### src/rtl/stove_pkg.sv
`default_nettype none
// +------------------------------------------------------------------+
// | Module  : stove_pkg                                              |
// | Purpose : Shared types and constants for the multi-surface stove |
// |           controller: controller state encoding and the          |
// |           active-low 7-segment digit table {dp,g,f,e,d,c,b,a}.   |
// | Revision: 1.0 - initial release                                  |
// +------------------------------------------------------------------+
package stove_pkg;

  typedef enum logic {
    ST_OFF = 1'b0,
    ST_ON  = 1'b1
  } state_t;

  // Every segment dark, decimal point included.
  localparam logic [7:0] SEG_BLANK = 8'hFF;

  // Active-low digits 0..9 with the decimal point dark (bit 7 = 1).
  // Listed from index 9 down to index 0.
  localparam logic [9:0][7:0] SEG_DIGITS = {
    8'h90, 8'h80, 8'hF8, 8'h82, 8'h92,
    8'h99, 8'hB0, 8'hA4, 8'hF9, 8'hC0
  };

  function automatic logic [7:0] seg_digit(input logic [3:0] d);
    if (d <= 4'd9) return SEG_DIGITS[d];
    return SEG_BLANK;
  endfunction

endpackage
`default_nettype wire

### src/rtl/input_conditioner.sv
`default_nettype none
// +------------------------------------------------------------------+
// | Module  : input_conditioner                                      |
// | Purpose : Conditions one raw push button: 2-FF synchronizer,     |
// |           debouncer, rising-edge detector. Each press yields a   |
// |           single 1-cycle pulse DEBOUNCE_CYCLES+3 cycles after    |
// |           the raw input rises.                                   |
// | Ports   : clk, async_reset (active low), raw (button),           |
// |           pulse (1-cycle press event)                            |
// | Revision: 1.0 - initial release                                  |
// +------------------------------------------------------------------+
module input_conditioner #(
  parameter int DEBOUNCE_CYCLES = 16
) (
  input  logic clk,
  input  logic async_reset,
  input  logic raw,
  output logic pulse
);

  localparam int CW = (DEBOUNCE_CYCLES > 1) ? $clog2(DEBOUNCE_CYCLES) : 1;
  localparam logic [CW-1:0] CNT_LAST = CW'(DEBOUNCE_CYCLES - 1);

  logic          sync1;
  logic          sync2;
  logic          stable;
  logic          stable_d;
  logic          armed;
  logic [CW-1:0] cnt;

  // The synchronizer resets to "pressed" and the edge detector stays
  // disarmed until a released sample is seen. A button held through
  // reset therefore never produces an event until it is released and
  // pressed again.
  always_ff @(posedge clk or negedge async_reset) begin
    if (!async_reset) begin
      sync1    <= 1'b1;
      sync2    <= 1'b1;
      stable   <= 1'b0;
      stable_d <= 1'b0;
      armed    <= 1'b0;
      cnt      <= '0;
      pulse    <= 1'b0;
    end else begin
      sync1 <= raw;
      sync2 <= sync1;
      // The debounced value flips on the DEBOUNCE_CYCLES-th
      // consecutive differing sample; any agreeing sample restarts.
      if (sync2 != stable) begin
        if (cnt == CNT_LAST) begin
          stable <= sync2;
          cnt    <= '0;
        end else begin
          cnt <= cnt + 1'b1;
        end
      end else begin
        cnt <= '0;
      end
      stable_d <= stable;
      if (!sync2) armed <= 1'b1;
      pulse <= armed & stable & ~stable_d;
    end
  end

endmodule
`default_nettype wire

### src/rtl/multi_surface_stove.sv
`default_nettype none
// +------------------------------------------------------------------+
// | Module  : multi_surface_stove                                    |
// | Purpose : Multi-surface stove controller. Conditions all push    |
// |           buttons, keeps one selectable power level per surface, |
// |           drives one registered 7-segment byte per surface and   |
// |           switches itself off after an idle timeout.             |
// | Ports   : clk, async_reset (async, active low), power_toggle,    |
// |           surface_toggle[N], power_level_inc, power_level_dec,   |
// |           power_level_7seg_output[8N] (byte i = surface i),      |
// |           stove_on, auto_off_event (1-cycle pulse)               |
// | Revision: 1.0 - initial release                                  |
// +------------------------------------------------------------------+
module multi_surface_stove
  import stove_pkg::*;
#(
  parameter int NUM_SURFACES        = 4,
  parameter int MAX_LEVEL           = 9,
  parameter int DEBOUNCE_CYCLES     = 16,
  parameter int IDLE_TIMEOUT_CYCLES = 1024
) (
  input  logic                      clk,
  input  logic                      async_reset,
  input  logic                      power_toggle,
  input  logic [NUM_SURFACES-1:0]   surface_toggle,
  input  logic                      power_level_inc,
  input  logic                      power_level_dec,
  output logic [8*NUM_SURFACES-1:0] power_level_7seg_output,
  output logic                      stove_on,
  output logic                      auto_off_event
);

  localparam int LW = $clog2(MAX_LEVEL + 1);
  localparam int SW = (NUM_SURFACES > 1) ? $clog2(NUM_SURFACES) : 1;
  localparam int TW = (IDLE_TIMEOUT_CYCLES > 1) ? $clog2(IDLE_TIMEOUT_CYCLES) : 1;
  localparam logic [LW-1:0] LV_MAX    = LW'(MAX_LEVEL);
  localparam logic [TW-1:0] TIMER_END = TW'(IDLE_TIMEOUT_CYCLES - 1);

  // Conditioned one-cycle events
  logic                    pwr_ev;
  logic                    inc_ev;
  logic                    dec_ev;
  logic [NUM_SURFACES-1:0] surf_ev;

  input_conditioner #(.DEBOUNCE_CYCLES(DEBOUNCE_CYCLES)) u_cond_pwr (
    .clk(clk), .async_reset(async_reset), .raw(power_toggle), .pulse(pwr_ev));
  input_conditioner #(.DEBOUNCE_CYCLES(DEBOUNCE_CYCLES)) u_cond_inc (
    .clk(clk), .async_reset(async_reset), .raw(power_level_inc), .pulse(inc_ev));
  input_conditioner #(.DEBOUNCE_CYCLES(DEBOUNCE_CYCLES)) u_cond_dec (
    .clk(clk), .async_reset(async_reset), .raw(power_level_dec), .pulse(dec_ev));

  for (genvar g = 0; g < NUM_SURFACES; g++) begin : g_surf_cond
    input_conditioner #(.DEBOUNCE_CYCLES(DEBOUNCE_CYCLES)) u_cond_surf (
      .clk(clk), .async_reset(async_reset), .raw(surface_toggle[g]), .pulse(surf_ev[g]));
  end

  // Controller state
  state_t                  state_q, state_n;
  logic                    sel_valid_q, sel_valid_n;
  logic [SW-1:0]           sel_idx_q, sel_idx_n;
  logic [LW-1:0]           level_q [NUM_SURFACES];
  logic [LW-1:0]           level_n [NUM_SURFACES];
  logic [TW-1:0]           timer_q, timer_n;
  logic                    auto_off_n;
  logic [8*NUM_SURFACES-1:0] disp_n;

  logic          all_zero;
  logic          any_ev;
  logic          timeout;
  logic          found;
  logic [SW-1:0] hit_idx;

  always_comb begin
    all_zero = 1'b1;
    for (int i = 0; i < NUM_SURFACES; i++) begin
      if (level_q[i] != '0) all_zero = 1'b0;
    end
  end

  assign any_ev  = pwr_ev | inc_ev | dec_ev | (|surf_ev);
  assign timeout = (state_q == ST_ON) && all_zero && (timer_q == TIMER_END);

  // Lowest-index surface event wins.
  always_comb begin
    found   = 1'b0;
    hit_idx = '0;
    for (int i = 0; i < NUM_SURFACES; i++) begin
      if (surf_ev[i] && !found) begin
        found   = 1'b1;
        hit_idx = SW'(i);
      end
    end
  end

  always_comb begin
    state_n     = state_q;
    sel_valid_n = sel_valid_q;
    sel_idx_n   = sel_idx_q;
    level_n     = level_q;
    timer_n     = '0;
    auto_off_n  = 1'b0;
    case (state_q)
      ST_OFF: begin
        if (pwr_ev) state_n = ST_ON;
      end
      ST_ON: begin
        if (pwr_ev || timeout) begin
          // A power event beats the timeout, so no auto-off pulse then.
          state_n     = ST_OFF;
          sel_valid_n = 1'b0;
          sel_idx_n   = '0;
          auto_off_n  = !pwr_ev;
          for (int i = 0; i < NUM_SURFACES; i++) level_n[i] = '0;
        end else begin
          if (found) begin
            if (sel_valid_q && (sel_idx_q == hit_idx)) begin
              sel_valid_n = 1'b0;
            end else begin
              sel_valid_n = 1'b1;
              sel_idx_n   = hit_idx;
            end
          end
          // inc/dec act on the selection as updated this same cycle.
          if (sel_valid_n && (inc_ev ^ dec_ev)) begin
            if (inc_ev && (level_q[sel_idx_n] != LV_MAX))
              level_n[sel_idx_n] = level_q[sel_idx_n] + 1'b1;
            else if (dec_ev && (level_q[sel_idx_n] != '0))
              level_n[sel_idx_n] = level_q[sel_idx_n] - 1'b1;
          end
          if (all_zero && !any_ev) timer_n = timer_q + 1'b1;
        end
      end
      default: state_n = ST_OFF;
    endcase
  end

  // Display image built from the current registers; it is registered
  // below, so it trails the level/selection registers by one cycle.
  always_comb begin
    disp_n = '1;
    for (int i = 0; i < NUM_SURFACES; i++) begin
      if (state_q == ST_ON) begin
        disp_n[8*i +: 8] = seg_digit(4'(level_q[i]));
        disp_n[8*i + 7]  = ~(sel_valid_q && (sel_idx_q == SW'(i)));
      end
    end
  end

  always_ff @(posedge clk or negedge async_reset) begin
    if (!async_reset) begin
      state_q                 <= ST_OFF;
      sel_valid_q             <= 1'b0;
      sel_idx_q               <= '0;
      timer_q                 <= '0;
      auto_off_event          <= 1'b0;
      power_level_7seg_output <= '1;
      for (int i = 0; i < NUM_SURFACES; i++) level_q[i] <= '0;
    end else begin
      state_q                 <= state_n;
      sel_valid_q             <= sel_valid_n;
      sel_idx_q               <= sel_idx_n;
      timer_q                 <= timer_n;
      auto_off_event          <= auto_off_n;
      power_level_7seg_output <= disp_n;
      for (int i = 0; i < NUM_SURFACES; i++) level_q[i] <= level_n[i];
    end
  end

  assign stove_on = (state_q == ST_ON);

endmodule
`default_nettype wire
### config.mk
export PLATFORM = ihp-sg13g2
export DESIGN_NAME = multi_surface_stove
export DESIGN_NICKNAME = d
export VERILOG_FILES = /design/src/rtl/stove_pkg.sv /design/src/rtl/input_conditioner.sv /design/src/rtl/multi_surface_stove.sv
export SDC_FILE = /design/constraint.sdc
export NUM_CORES = 1
export LEC_CHECK = 0
export ABC_AREA = 1
export BUFFER_PORTS_ARGS = -buffer_cell sg13g2_buf_1
export CELL_PAD_IN_SITES_DETAIL_PLACEMENT = 0
export CELL_PAD_IN_SITES_GLOBAL_PLACEMENT = 1
export CORE_UTILIZATION = 45
export DETAILED_ROUTE_END_ITERATION = 7
export GPL_ROUTABILITY_DRIVEN = 1
export MAX_ROUTING_LAYER = Metal4
export PLACE_DENSITY = 0.79
export RECOVER_POWER = 50
export SLEW_MARGIN = 30
export SYNTH_ARGS = -nofsm -noshare
export SYNTH_HDL_FRONTEND = slang
export SYNTH_SLANG_ARGS = --single-unit
### constraint.sdc
create_clock -name clk -period 3.45 [get_ports clk]
set_input_delay 0.69 -clock clk [delete_from_list [all_inputs] [get_ports clk]]
set_output_delay 0.69 -clock clk [all_outputs]
set_load 0.01 [all_outputs]
After elaboration in Yosys (flattened, before gate mapping) --
Memory sizes are Yosys's and may differ from the RTL's. Index checks and enable logic that the tools add are counted.
Word-level totals: logic and storage cells 250, output and inout bits 34, bits of input ports 9, memory bits (read-only) 512, memories 4, flip-flop bits (word level) 133
Operators by class: muxes and demuxes 78, $lt $le $gt $ge 10, reductions and logical operators 38, add/subtract/negate cells 10, bitwise gates (word level) 31, equal/unequal tests 20
Memories:
- (no name shown) | words 16, bits a word 8, rd ports 1, clocked after memory_dff 0, write ports 0, line stove_pkg.sv:27 | if (d <= 4'd9) return SEG_DIGITS[d];
- (no name shown) | words 16, bits a word 8, rd ports 1, clocked after memory_dff 0, write ports 0, line stove_pkg.sv:27
- (no name shown) | words 16, bits a word 8, rd ports 1, clocked after memory_dff 0, write ports 0, line stove_pkg.sv:27
- (no name shown) | words 16, bits a word 8, rd ports 1, clocked after memory_dff 0, write ports 0, line stove_pkg.sv:27
Operator list (number):
- two-way mux 7 bit | 12
- two-way mux 4 bit | 17
- two-way mux 16 bit | 4
- adder 4 x 1 -> 4 bit, second input constant | 8
- bitwise mux 16 bit | 2
- two-way mux 8 bit | 4
- two-way mux 10 bit | 3
- == test 4 bit, second input constant | 7
- two-way mux 1 bit | 26
- < comparator 4 x 5 -> 1 bit, second input constant | 4
- nonzero test 4 bit | 5
- less-or-equal comparator 4 bit, second input constant | 4
- logical AND 1 bit | 15
- bitwise AND 1 bit | 14
- two-way mux 2 bit | 7
- AND reduction 2 bit | 7
- NOT 1 bit | 12
- adder 10 x 1 -> 10 bit, second input constant | 1
- == test 10 bit, second input constant | 1
- binary-select mux 4 bit (select 2 bit) | 1
- demux 4 bit (select 2 bit) | 1
- inequality test 1 bit | 7
- logical NOT 1 bit | 5
- == test 2 bit, second input constant | 2
- other kinds (16) | 18

Depth between registers and ports, before layout --
Gate-level depths: netlist of the first run.
depth after elaboration 26, gate-level depth with buffers 20, depth with buffers taken out 19

By module --
Synthesis of the first run repeated with hierarchy kept, for this count alone.
Unflattened totals: cell total of the unflattened synthesis 647, area total of the unflattened synthesis 10666.9 um^2
By module, submodules not included:
- multi_surface_stove | area an instance 5827.9 um^2, cells each 402, seq. area each 3086.3 um^2, instances 1
- input_conditioner | area an instance 691.3 um^2, cells each 35, seq. area each 489.9 um^2, instances 7

Worst setup path after synthesis of the first run --
No wires, ideal clock.
kind reg2reg, start point register g_surf_cond[2].u_cond_surf.pulse, end point register level_q[13] (netlist bit), setup slack 2.014 ns, cell stages (with the launch flop) 20, data required time 3.333 ns, library setup time 0.117 ns, data arrival time 1.319 ns, path buffers 1, clock period less this slack 1.436 ns, cells stage by stage dfrbpq_1 > inv_1 > nand2_1 > nand2_1 > nand2_2 > nand2_2 > buf_8 > nor2_1 > nand2_1 > o21ai_1 > inv_1 > nand2_2 > nor2_2 > nand2_2 > nand2_2 > nand2_2 > nand3_1 > nor2b_2 > nand2_1 > nand2_1
Between the ends: longest elaborated chain between the ends 21, elaborated cells between the ends (all ways) 42, classes of those cells 2 x add/sub; 2 x order compare; 2 x eq/ne; 23 x mux; 1 x bitwise; 12 x reduce/logical
Ends and longest elaborated chain:
- start, declared | line input_conditioner.sv:18 | output logic pulse
- start signal, assigned | line input_conditioner.sv:61 | pulse <= armed & stable & ~stable_d;
- logical AND 1 bit (*) | line multi_surface_stove.sv:88 | if (surf_ev[i] && !found) begin
- two-way mux 1 bit | line multi_surface_stove.sv:88
- logical NOT 1 bit | line multi_surface_stove.sv:88
- logical AND 1 bit | line multi_surface_stove.sv:88
- two-way mux 2 bit | line multi_surface_stove.sv:88
- == test 2 bit | line multi_surface_stove.sv:116 | if (sel_valid_q && (sel_idx_q == hit_idx)) begin
- logical AND 1 bit | line multi_surface_stove.sv:116
- two-way mux 2 bit | line multi_surface_stove.sv:116
- (+5 left out)
- two-way mux 4 bit (implied by the code) or logical AND 1 bit (tied branches)
- two-way mux 4 bit (on tied branches)
- subtractor 4 x 1 -> 4 bit or demux 4 bit (select 2 bit) (tied branches) | line multi_surface_stove.sv:128, multi_surface_stove.sv:126
- bitwise mux 16 bit | line multi_surface_stove.sv:128 | level_n[sel_idx_n] = level_q[sel_idx_n] - 1'b1;
- two-way mux 16 bit | line multi_surface_stove.sv:127 | else if (dec_ev && (level_q[sel_idx_n] != '0))
- two-way mux 16 bit | line multi_surface_stove.sv:125 | if (inc_ev && (level_q[sel_idx_n] != LV_MAX))
- two-way mux 16 bit | line multi_surface_stove.sv:124 | if (sel_valid_n && (inc_ev ^ dec_ev)) begin
- two-way mux 16 bit | line multi_surface_stove.sv:107 | if (pwr_ev || timeout) begin
- end, declared | line multi_surface_stove.sv:61 | logic [LW-1:0] level_q [NUM_SURFACES];
Every way passes the cells marked *; elsewhere a longest branch is shown, timed or not. The select of a mux whose other input is x is not followed. A chain may end at the register's enable or synchronous reset.

Worst setup path after layout of the first run --
start point register g_surf_cond[2].u_cond_surf.pulse, end point register level_q[2] (netlist bit)
Same word-level chain as after synthesis.

==> impl_metrics.toml, run 1 <==
[yosys]
synth.ff_latch_count = 133
synth-main-ff-cell = "sg13g2_dfrbpq_1"
synth.avg_cell_area_um2 = 16.5
post_synth_most_frequent_cells = "sg13g2_dfrbpq_1 (133), sg13g2_inv_1 (113), sg13g2_nand2_1 (108)"
syn_area_um2 = 10400
yosys-top-cells-area = "sg13g2_dfrbpq_1 (63%), sg13g2_nand2_1 (7.5%), sg13g2_inv_1 (5.9%), sg13g2_nor2_1 (5.9%), sg13g2_nor3_1 (5.2%)"
netlist_instances = 632
post_synth_num_cell_types = 27
synth.yosys.warnings = 1
synth.top_cell.area_share_pct = 62.6
syn-num-nets = 641
synth.most_common_cell = "sg13g2_dfrbpq_1"
synthDominantAreaCellType = "sg13g2_dfrbpq_1"
synth_seq_area_share_pct = 62.6

[setup_path]
cp_data_required_time_ns = 3.71
cp-start-kind = "flop"
crit_path_cell_trace = "nor2_2, nand3_1, nand2_2, buf_1, nand2_2, o21ai_1, nor2_2, nand3_1, nand2_1, nand2_2, nand3_1, nor2b_2, nand2_1, nand2_1"
r2r_cell_count = 14
end_kind = "flop"
crit_path_max_incr_delay_ns = 0.25
crit_fanout = 8
worstPathArrival_ns = 2.10
crit_path_top_delay_cell = "sg13g2_nand3_1"
criticalPathCategory = "flop to flop"

[timing]
final-max-slew-violation-count = 0
layout_min_cycle_time_ns = 1.84
slew_headroom_pct = 88.2
setup_slack_after_layout_ns = 1.61
slew_at_the_pin_closest_to_its_max_slew_limit_ns = 0.297
holdWs_ns = 0.189
worst_clock_skew_ns = 0.00709
finalHoldViolations = 0
drv_fanout = 1
final_setup_violation_count = 0
max_freq_mhz = 542
grt_setup_unrepaired = "no"
fin_tns_setup_ns = 0
min_period_over_period_pct = 53.5

[routing]
drt_iter0_markers = 163
post-route-drc-count = 0
viasPerCell = 5.44
wl_per_cell_um = 19.6
routed_wl_um = 14500
detail_route.wirelength.metal2_um = 8530
routed-wl-metal4_um = 99
routed-wl-metal3_um = 5890
ant_nets = 0
dr_total_vias = 4019
drt-pass1-iter-count = 4
top_layer_used = "Metal4"

[global_routing]
antenna_violations_before_repair = 0
groute.usage.overall_pct = 8.23
number_of_global_route_vias_before_repair = 4185
grt_first_pass_wirelength_um = 24100
grt_start_max_net_pins = 17
grt_remaining_overflow = 0

[outcome]
run_status = "finished, violations left"
failing_checks = "fanout limit"

[die]
num_io_pins = 43
core_area_um2 = 22400
tapcell.inserted = 0
fp.dieArea_um2 = 35000
die_width_um = 187
rows = 39
initial_utilization_pct = 46.6
fp.dieH_um = 187

[clock_network]
postCtsSetupRepairBufs = 0
htreeDepth = 5
cts-buffers-inserted = 49
postCtsHoldBufs = 0
tritoncts = "built"
clockBufferDepth = 3
cts_root_buf = "sg13g2_buf_8"
clock_sink_count = 133
worstSkewPairLatency_ns = 0.37
cts_repair_resized_insts = 0
reg_clk_slew_reported_paths_ns = 0.03

[min_path]
hold_path_depth = 0
hp-class = "flop to flop"

[power_and_ir_drop]
power_density_nw_per_um2 = 333
p_leak_uw = 0.705
worst_ir_drop_vdd_mv = 2.53

[place]
numPortBuffers = 42
post_placement_worst_setup_slack_ns = 1.64
post_detailed_placement_half_perimeter_wirelength_um = 10400
gpl.final_weighted_congestion = 0.577
dpl_cells = 685

[cells_and_area]
area.growth.synth_to_final_pct = 18.2
n_fill_cell = 1218
fin_nets = 745
insertedDiodeCount = 0
final_core_util_pct = 55.1
final_layout_size_suffix_gt1_share_pct = 11.8
finalNonFillerCells = 739

[job]
maxCapViolations = 0
==> area by class of cell <==
| cell class | instances | area [um2] | share of cell area (%) |
|---|---|---|---|
| Sequential cell | 133 | 6520 | 52.9 |
| Clock inverter | 5 | 27.2 | 0.221 |
| Inverter | 120 | 670 | 5.44 |
| Timing Repair Buffer | 66 | 479 | 3.89 |
| Multi-Input combinational cell | 366 | 3120 | 25.3 |
| Clock buffer | 49 | 1500 | 12.2 |
==> cell usage in the layout, fill, tap and decap left out, types with 22 or more instances in the layout <==
master	n
sg13g2_nor2_1	84
sg13g2_dfrbpq_1	133
sg13g2_o21ai_1	22
sg13g2_buf_1	66
sg13g2_buf_8	33
sg13g2_nand2_1	108
sg13g2_inv_1	118
sg13g2_nor3_1	60
==> registers in the layout (all words and copies together) (netlist names), 2 cells and up <==
signal                            flops
power_level_7seg_output              32
g_surf_cond.u_cond_surf.cnt          16
level_q                              16
timer_q                              10
g_surf_cond.u_cond_surf.armed         4
g_surf_cond.u_cond_surf.pulse         4
g_surf_cond.u_cond_surf.stable        4
g_surf_cond.u_cond_surf.stable_d      4
g_surf_cond.u_cond_surf.sync1         4
g_surf_cond.u_cond_surf.sync2         4
u_cond_dec.cnt                        4
u_cond_inc.cnt                        4
u_cond_pwr.cnt                        4
sel_idx_q                             2
==> where the power goes <==
part	switching [uW]	total, uW	internal [uW]
logic	38.6	58.0	19.3
registers	10.1	2120	2110
clock network	541	1920	1380
==> metal layers <==
metal   GRT usage, %  vias to the layer above
Metal1             -                     2257
Metal2          15.9                     1734
Metal3          8.67                       28
Metal4             0                        0
Metal5             -                        -
==> cells by family (layout without fill, tap and decap cells) <==
kind of cell           after synthesis  count (layout)  share of synthesized area, %
AND/OR/NAND/NOR                    314             314                          24.7
XOR/XNOR                            11              11                          1.53
buffers and inverters              133             240                          7.51
AO/OA/AOI/OAI                       41              41                          3.69
flip-flops                         133             133                          62.6
==> stage by stage <==
| stage | cell area [um2] | power (uW) |
|---|---|---|
| final | 12300 | 4100 |
| after global routing | 12300 | 4210 |
| after CTS | 12300 | 4120 |
| after detailed placement | 10800 | 2200 |
| after global placement | 10800 | 2190 |
| after floorplan | 10400 | 2160 |
==> final timing paths <==
check	start	endpoint	slack [ns]
min in group asynchronous	async_reset	g_surf_cond[0].u_cond_surf.cnt[1]	0.66
max in group asynchronous	async_reset	timer_q[3]	2.12
setup / recovery	g_surf_cond[2].u_cond_surf.pulse	level_q[2]	1.61
hold reg to reg	g_surf_cond[1].u_cond_surf.sync1	g_surf_cond[1].u_cond_surf.sync2	0.19
setup reg to reg	g_surf_cond[2].u_cond_surf.pulse	level_q[2]	1.61
hold / removal	g_surf_cond[1].u_cond_surf.sync1	g_surf_cond[1].u_cond_surf.sync2	0.19
==> critical path, delay by kind of cell (launching register included) <==
kind / cells / cell delay [ns]
compound gates: 1 / 0.18
buf+inv: 1 / 0.17
flops: 1 / 0.18
simple gates: 12 / 1.21
Note: power is estimated with default switching activity, not from simulation.
==> inputs of run 2 (changes only) <==
--- a/config.mk
+++ b/config.mk
@@ -5,11 +5,11 @@
 export SDC_FILE = /design/constraint.sdc
 export NUM_CORES = 1
 export LEC_CHECK = 0
-export ABC_AREA = 1
+export ABC_AREA = 0
 export BUFFER_PORTS_ARGS = -buffer_cell sg13g2_buf_1
 export CELL_PAD_IN_SITES_DETAIL_PLACEMENT = 0
 export CELL_PAD_IN_SITES_GLOBAL_PLACEMENT = 1
-export CORE_UTILIZATION = 45
+export CORE_UTILIZATION = 44
 export DETAILED_ROUTE_END_ITERATION = 7
 export GPL_ROUTABILITY_DRIVEN = 1
 export MAX_ROUTING_LAYER = Metal4
==> constraint.sdc (replaced) <==
create_clock -name clk -period 1.55 [get_ports clk]
set_input_delay 0.31 -clock clk [delete_from_list [all_inputs] [get_ports clk]]
set_output_delay 0.31 -clock clk [all_outputs]
set_load 0.01 [all_outputs]
==> run 2 against run 1 <==
The run ends with fanout limit, setup timing unresolved. Sequential share of layout area is 5.0 points lower. Critical endpoint is now level_q[6]. Cell area is 10% higher. Via count is 21% higher. Register-to-register slack worse by 1.7 ns.
==> impl_metrics.toml, run 2 <==
[min_path]
min-delay-start = "surface_toggle[1]"
hp-class = "input port to flop"
hold_path_depth = 2
whs_endpoint = "g_surf_cond[1].u_cond_surf.sync1"

[die]
num_io_pins = 43
initial_utilization_pct = 45.4
fp.dieH_um = 194
tapcell.inserted = 0
rows = 41
die_width_um = 194
fp.dieArea_um2 = 37800
core_area_um2 = 24600

[clock_network]
worstSkewPairLatency_ns = 0.37
reg_clk_slew_reported_paths_ns = 0.02
postCtsHoldBufs = 0
clockBufferDepth = 3
tritoncts = "built"
cts-buffers-inserted = 49
clock_sink_count = 133
htreeDepth = 5
cts_root_buf = "sg13g2_buf_8"

[timing]
drv_fanout = 1
finalHoldViolations = 0
layout_min_cycle_time_ns = 1.66
fin_tns_setup_ns = -1.36
holdWs_ns = 0.0465
final_setup_violation_count = 16
max_freq_mhz = 602
worst_clock_skew_ns = 0.0184
min_period_over_period_pct = 107
slew_at_the_pin_closest_to_its_max_slew_limit_ns = 0.251
grt_setup_unrepaired = "yes"
slew_headroom_pct = 90.0
setup_slack_after_layout_ns = -0.112
final-max-slew-violation-count = 0

[cells_and_area]
insertedDiodeCount = 0
postLayoutCellArea_um2 = 13600
n_fill_cell = 1318
mostFrequentLayoutCell = "sg13g2_dfrbpq_1"
final_layout_size_suffix_gt1_share_pct = 11.2
final_core_util_pct = 55.2
fin_nets = 801
largest_reg_by_ff_count = "power_level_7seg_output"
area.growth.synth_to_final_pct = 21.7
layout_common_cells = "sg13g2_dfrbpq_1 (131), sg13g2_buf_1 (127), sg13g2_o21ai_1 (74)"
largest_register_ff_count = 32
largest_registers = "power_level_7seg_output (32), g_surf_cond.u_cond_surf.cnt (16), level_q (16)"

[yosys]
syn_area_um2 = 11200
yosys-top-cells-area = "sg13g2_dfrbpq_1 (58%), sg13g2_o21ai_1 (6.0%), sg13g2_nor2_1 (4.7%), sg13g2_a21oi_1 (3.5%), sg13g2_xor2_1 (3.4%)"
syn-num-nets = 636
netlist_instances = 627
post_synth_most_frequent_cells = "sg13g2_dfrbpq_1 (133), sg13g2_o21ai_1 (74), sg13g2_nor2_1 (72)"
synth-main-ff-cell = "sg13g2_dfrbpq_1"
synthDominantAreaCellType = "sg13g2_dfrbpq_1"
synth.most_common_cell = "sg13g2_dfrbpq_1"
synth.top_cell.area_share_pct = 58.3
synth.avg_cell_area_um2 = 17.8
synth_seq_area_share_pct = 58.3
synth.yosys.warnings = 1
synth.ff_latch_count = 133
post_synth_num_cell_types = 34

[setup_path]
r2r_cell_count = 12
crit_path_max_incr_delay_ns = 0.23
reg2reg_from = "g_surf_cond[2].u_cond_surf.pulse"
crit_top_cell = "sg13g2_o21ai_1"
timing.reg2reg.setup_slack_ns = -0.11
end_kind = "flop"
crit_path_cell_trace = "inv_2, o21ai_1, a21oi_2, buf_2, buf_8, mux4_1, or4_1, a22oi_1, buf_1, nand3b_1, buf_4, o21ai_1"
cp_data_required_time_ns = 1.80
worstPathArrival_ns = 1.91
cp-start-kind = "flop"
criticalPathCategory = "flop to flop"
reg2reg_to = "level_q[6]"
crit_path_top_delay_cell = "sg13g2_or4_1"
crit_fanout = 5

[outcome]
failing_checks = "fanout limit, setup timing"
run_status = "finished, violations left"

[power_and_ir_drop]
worst_ir_drop_vdd_mv = 13.3
power_density_nw_per_um2 = 675
p_leak_uw = 0.780
fin_total_pwr_uw = 9170

[global_routing]
groute.usage.overall_pct = 9.51
grt_remaining_overflow = 0
grt_start_max_net_pins = 17
antenna_violations_before_repair = 0
number_of_global_route_vias_before_repair = 4876
grt_first_pass_wirelength_um = 30500

[routing]
dr_total_vias = 4859
post-route-drc-count = 0
routed-wl-metal4_um = 868
routed-wl-metal3_um = 7270
wl_per_cell_um = 23.4
routed_wl_um = 18600
ant_nets = 0
viasPerCell = 6.11
detail_route.wirelength.metal2_um = 10400
drt_iter0_markers = 269
drt-pass1-iter-count = 5

[place]
gpl.final_weighted_congestion = 0.588
numPortBuffers = 42
dpl-instance-area_um2 = 12000
post_detailed_placement_half_perimeter_wirelength_um = 13600

[job]
maxCapViolations = 0
[run 2: cell count changes after synthesis, sizes merged, moves of 19 or more]
cell   delta
xor2     +19
inv      -55
nand2    -81
nor2     -19
buf      +23
a21oi    +27
o21ai    +52
nor3     -51
or2      +21
[run 2: critical path: cells and delay by family (launching register included)]
kind	cells	cell delay (ns)
buffers and inverters	5	0.47
DFF	1	0.19
muxes	1	0.19
AOI/OAI and AO/OA	4	0.38
and+or+nand+nor	2	0.33
[run 2: power breakdown]
group / switching (uW) / internal [uW] / total [uW]
Combinational: 91.1 / 51.8 / 143
Clock: 1230 / 3060 / 4290
Sequential: 38.7 / 4700 / 4740
Total: 1360 / 7820 / 9170
[run 2: per-layer routing]
| metal | up-vias | part of all wire [%] | track usage (%) |
|---|---|---|---|
| Metal1 | 2540 | - | - |
| Metal2 | 2164 | 56 | 18.5 |
| Metal3 | 155 | 39 | 9.74 |
| Metal4 | 0 | 4.7 | 0.236 |
| Metal5 | - | 0 | - |
[run 2: layout make-up]
type / instances / area [um2] / share of cell area, %
Clock inverter: 5 / 27.2 / 0.200
Sequential cell: 133 / 6520 / 48.0
Timing Repair Buffer: 150 / 1220 / 9.00
Inverter: 65 / 356 / 2.62
Clock buffer: 49 / 1500 / 11.1
Multi-Input combinational cell: 393 / 3960 / 29.2
[run 2: what timing repair did]
| item | 4_1_cts | 5_1_grt |
|---|---|---|
| pin swaps | 9 | 8 |
| setup buffers | 11 | 2 |
| cloned | 0 | 0 |
| setup endpoints to repair | 16 | 26 |
| gates resized for setup | 11 | 8 |
[run 2: through the flow]
stage          worst slack, ns  instances
2_1_floorplan          -0.0164        627
4_1_cts                -0.0597        794
3_3_place_gp            -0.125        731
3_5_place_dp            -0.245        731
6_report                -0.112        795
5_1_grt                 -0.179        795
[run 2: worst max-delay path by stage]
stage / slack (ns) / end / cells past startpoint / from
2_1_floorplan: -0.02 / level_q[5] / 10 / sel_idx_q[1]
3_3_place_gp: -0.13 / level_q[12] / 11 / g_surf_cond[2].u_cond_surf.pulse
3_5_place_dp: -0.25 / level_q[12] / 11 / g_surf_cond[2].u_cond_surf.pulse
4_1_cts: -0.06 / level_q[10] / 11 / g_surf_cond[3].u_cond_surf.pulse
5_1_grt: -0.18 / level_q[10] / 12 / g_surf_cond[2].u_cond_surf.pulse
6_report: -0.11 / level_q[6] / 12 / g_surf_cond[2].u_cond_surf.pulse
[run 2: logic make-up after synthesis]
family / Yosys count / share of synthesized area, %
simple gates: 213 / 16.3
compound gates: 133 / 11.4
mux: 7 / 2.21
buf+inv: 101 / 6.61
xor+xnor: 40 / 5.20
flops: 133 / 58.3
==> inputs of run 3 (changes only) <==
--- a/config.mk
+++ b/config.mk
@@ -15,6 +15,7 @@
 export MAX_ROUTING_LAYER = Metal4
 export PLACE_DENSITY = 0.79
 export RECOVER_POWER = 50
+export SETUP_SLACK_MARGIN = 0.4
 export SLEW_MARGIN = 30
 export SYNTH_ARGS = -nofsm -noshare
 export SYNTH_HDL_FRONTEND = slang
==> run 3 against run 2 <==
The run still ends with fanout limit, setup timing unresolved. Wire length grew 5.0%. Setup slack gained 0.039 ns. Sequential cell count is the same. Maximum frequency grew 2.4%. Cell area grew 3.8%. Sequential power is essentially flat. Non-clock buffer count grew 43. Clock power is essentially flat. Global-route usage grew 0.30 points. Count of clock-buffer cells in the layout is the same. Register-to-register slack gained 0.04 ns. Utilization grew 2.1 points. Highest routed layer unchanged.
==> impl_metrics.toml, run 3 (synthesis results as in run 2) <==
[outcome]
run_status = "finished, violations left"
failing_checks = "fanout limit, setup timing"

[global_routing]
global_route.usage.metal4_pct = 0.0355
grt_util_metal3_pct = 9.79
grt_first_pass_wirelength_um = 31300
antenna_violations_before_repair = 0
groute.layer.metal2.usage_pct = 19.6
grt_start_max_net_pins = 17
global_route.peak_usage_layer = "Metal2"
groute.usage.overall_pct = 9.82
number_of_global_route_vias_before_repair = 4990
grt_remaining_overflow = 0

[power_and_ir_drop]
power_density_nw_per_um2 = 652
worst_ir_drop_vdd_mv = 10.5
p_leak_uw = 0.758
fin_total_pwr_uw = 9190

[setup_path]
crit_fanout = 4
cp_data_required_time_ns = 1.79
reg2reg_from = "g_surf_cond[2].u_cond_surf.pulse"
end_kind = "flop"
worstPathArrival_ns = 1.86
critPathLaunch = "g_surf_cond[2].u_cond_surf.pulse"
cp-start-kind = "flop"
criticalPathCategory = "flop to flop"

[routing]
dr_total_vias = 5087
drt-pass1-iter-count = 4
routed_wl_um = 19500
drt_iter0_markers = 314
ant_nets = 0
wl_per_cell_um = 23.3
viasPerCell = 6.07
post-route-drc-count = 0

[die]
num_io_pins = 43
rows = 41
tapcell.inserted = 0
core_area_um2 = 24600
fp.dieH_um = 194
die_width_um = 194
fp.dieArea_um2 = 37800
initial_utilization_pct = 45.4

[min_path]
min-delay-start = "surface_toggle[0]"
hp-class = "input port to flop"

[timing]
drv_fanout = 1
fin_tns_setup_ns = -0.548
final_setup_violation_count = 15
grt_setup_unrepaired = "yes"
final-max-slew-violation-count = 0
setup_slack_after_layout_ns = -0.0726
holdWs_ns = 0.0472
slew_at_the_pin_closest_to_its_max_slew_limit_ns = 0.233
max_freq_mhz = 616
layout_min_cycle_time_ns = 1.62
finalHoldViolations = 0
slew_headroom_pct = 90.7
worst_clock_skew_ns = 0.00778
min_period_over_period_pct = 105

[cells_and_area]
n_fill_cell = 1283
layout_common_cells = "sg13g2_buf_1 (162), sg13g2_dfrbpq_1 (116), sg13g2_o21ai_1 (74)"
area.growth.synth_to_final_pct = 26.3
final_core_util_pct = 57.3
largest_registers = "power_level_7seg_output (32), g_surf_cond.u_cond_surf.cnt (16), level_q (16)"
fin_nets = 844
insertedDiodeCount = 0
largest_reg_by_ff_count = "power_level_7seg_output"
final_layout_size_suffix_gt1_share_pct = 16.1
largest_register_ff_count = 32
mostFrequentLayoutCell = "sg13g2_buf_1"

[clock_network]
worstSkewPairLatency_ns = 0.37
tritoncts = "built"
clockBufferDepth = 3
postCtsHoldBufs = 0
reg_clk_slew_reported_paths_ns = 0.02
clock_sink_count = 133
cts-buffers-inserted = 49
htreeDepth = 5
cts_root_buf = "sg13g2_buf_8"

[place]
post_detailed_placement_half_perimeter_wirelength_um = 13400
gpl.final_weighted_congestion = 0.576
numPortBuffers = 42

[job]
maxCapViolations = 0
## run 3: cell count changes in the layout (fill, tap and decap cells not counted), moves of 5 or more
cell	previous run	this run
sg13g2_buf_1	127	162
sg13g2_dfrbpq_1	131	116
sg13g2_dfrbpq_2	2	17
sg13g2_nor2_1	72	58
sg13g2_nor2_2	0	14
sg13g2_buf_8	39	44
## run 3: worst max-delay path: stages, from the launching register on
cell             delay [ns]
sg13g2_dfrbpq_2        0.19
sg13g2_inv_2           0.03
sg13g2_o21ai_1         0.06
sg13g2_a21oi_2         0.12
sg13g2_buf_2           0.12
sg13g2_mux4_1          0.23
sg13g2_or4_1           0.20
sg13g2_a22oi_1         0.08
sg13g2_buf_2           0.11
sg13g2_buf_2           0.08
sg13g2_nand3b_1        0.07
sg13g2_buf_4           0.11
sg13g2_o21ai_1         0.08
## run 3: repair_timing
action | 4_1_cts | 5_1_grt
setup endpoints to repair | 31 | 32
setup buffers | 49 | 9
gates resized for setup | 53 | 17
hold endpoints to repair | 0 | 0
gates cloned | 0 | 0
pin swaps | 33 | 18
## run 3: power breakdown
part           switching (uW)  internal (uW)
clock                    1240           3060
combinational            91.7           55.4
sequential               39.1           4710
total                    1370           7820
## run 3: worst paths after layout
check | endpoint | slack, ns | cells after the start
setup / recovery | level_q[2] | -0.07 | 12
hold / removal | g_surf_cond[0].u_cond_surf.sync1 | 0.05 | 2
setup reg to reg | level_q[2] | -0.07 | 12
hold reg to reg | u_cond_pwr.sync2 | 0.19 | 0
max in group asynchronous | u_cond_inc.stable_d | 0.74 | 3
min in group asynchronous | g_surf_cond[2].u_cond_surf.sync1 | 0.43 | 2
## run 3: layout make-up
type                            instances  area [um2]  share of cell area (%)
Sequential cell                       133        6550                    46.4
Multi-Input combinational cell        393        4040                    28.6
Timing Repair Buffer                  193        1630                    11.5
Clock buffer                           49        1500                    10.7
Inverter                               65         363                    2.57
Clock inverter                          5        27.2                   0.193
## run 3: through the flow
stage,setup WS (ns),cells,area (um2)
floorplan,-0.0161,627,11200
global placement,-0.115,726,11900
detailed placement,-0.200,726,11900
CTS,-0.0672,829,14000
global route,-0.197,838,14100
finish,-0.0726,838,14100
## run 3: routing by layer
metal | share of wire [%] | vias to the layer above | wire length (um)
Metal1 | - | 2623 | -
Metal2 | 57 | 2278 | 11100
Metal5 | 0 | - | 0
Metal4 | 5.0 | 0 | 971
Metal3 | 38 | 186 | 7440
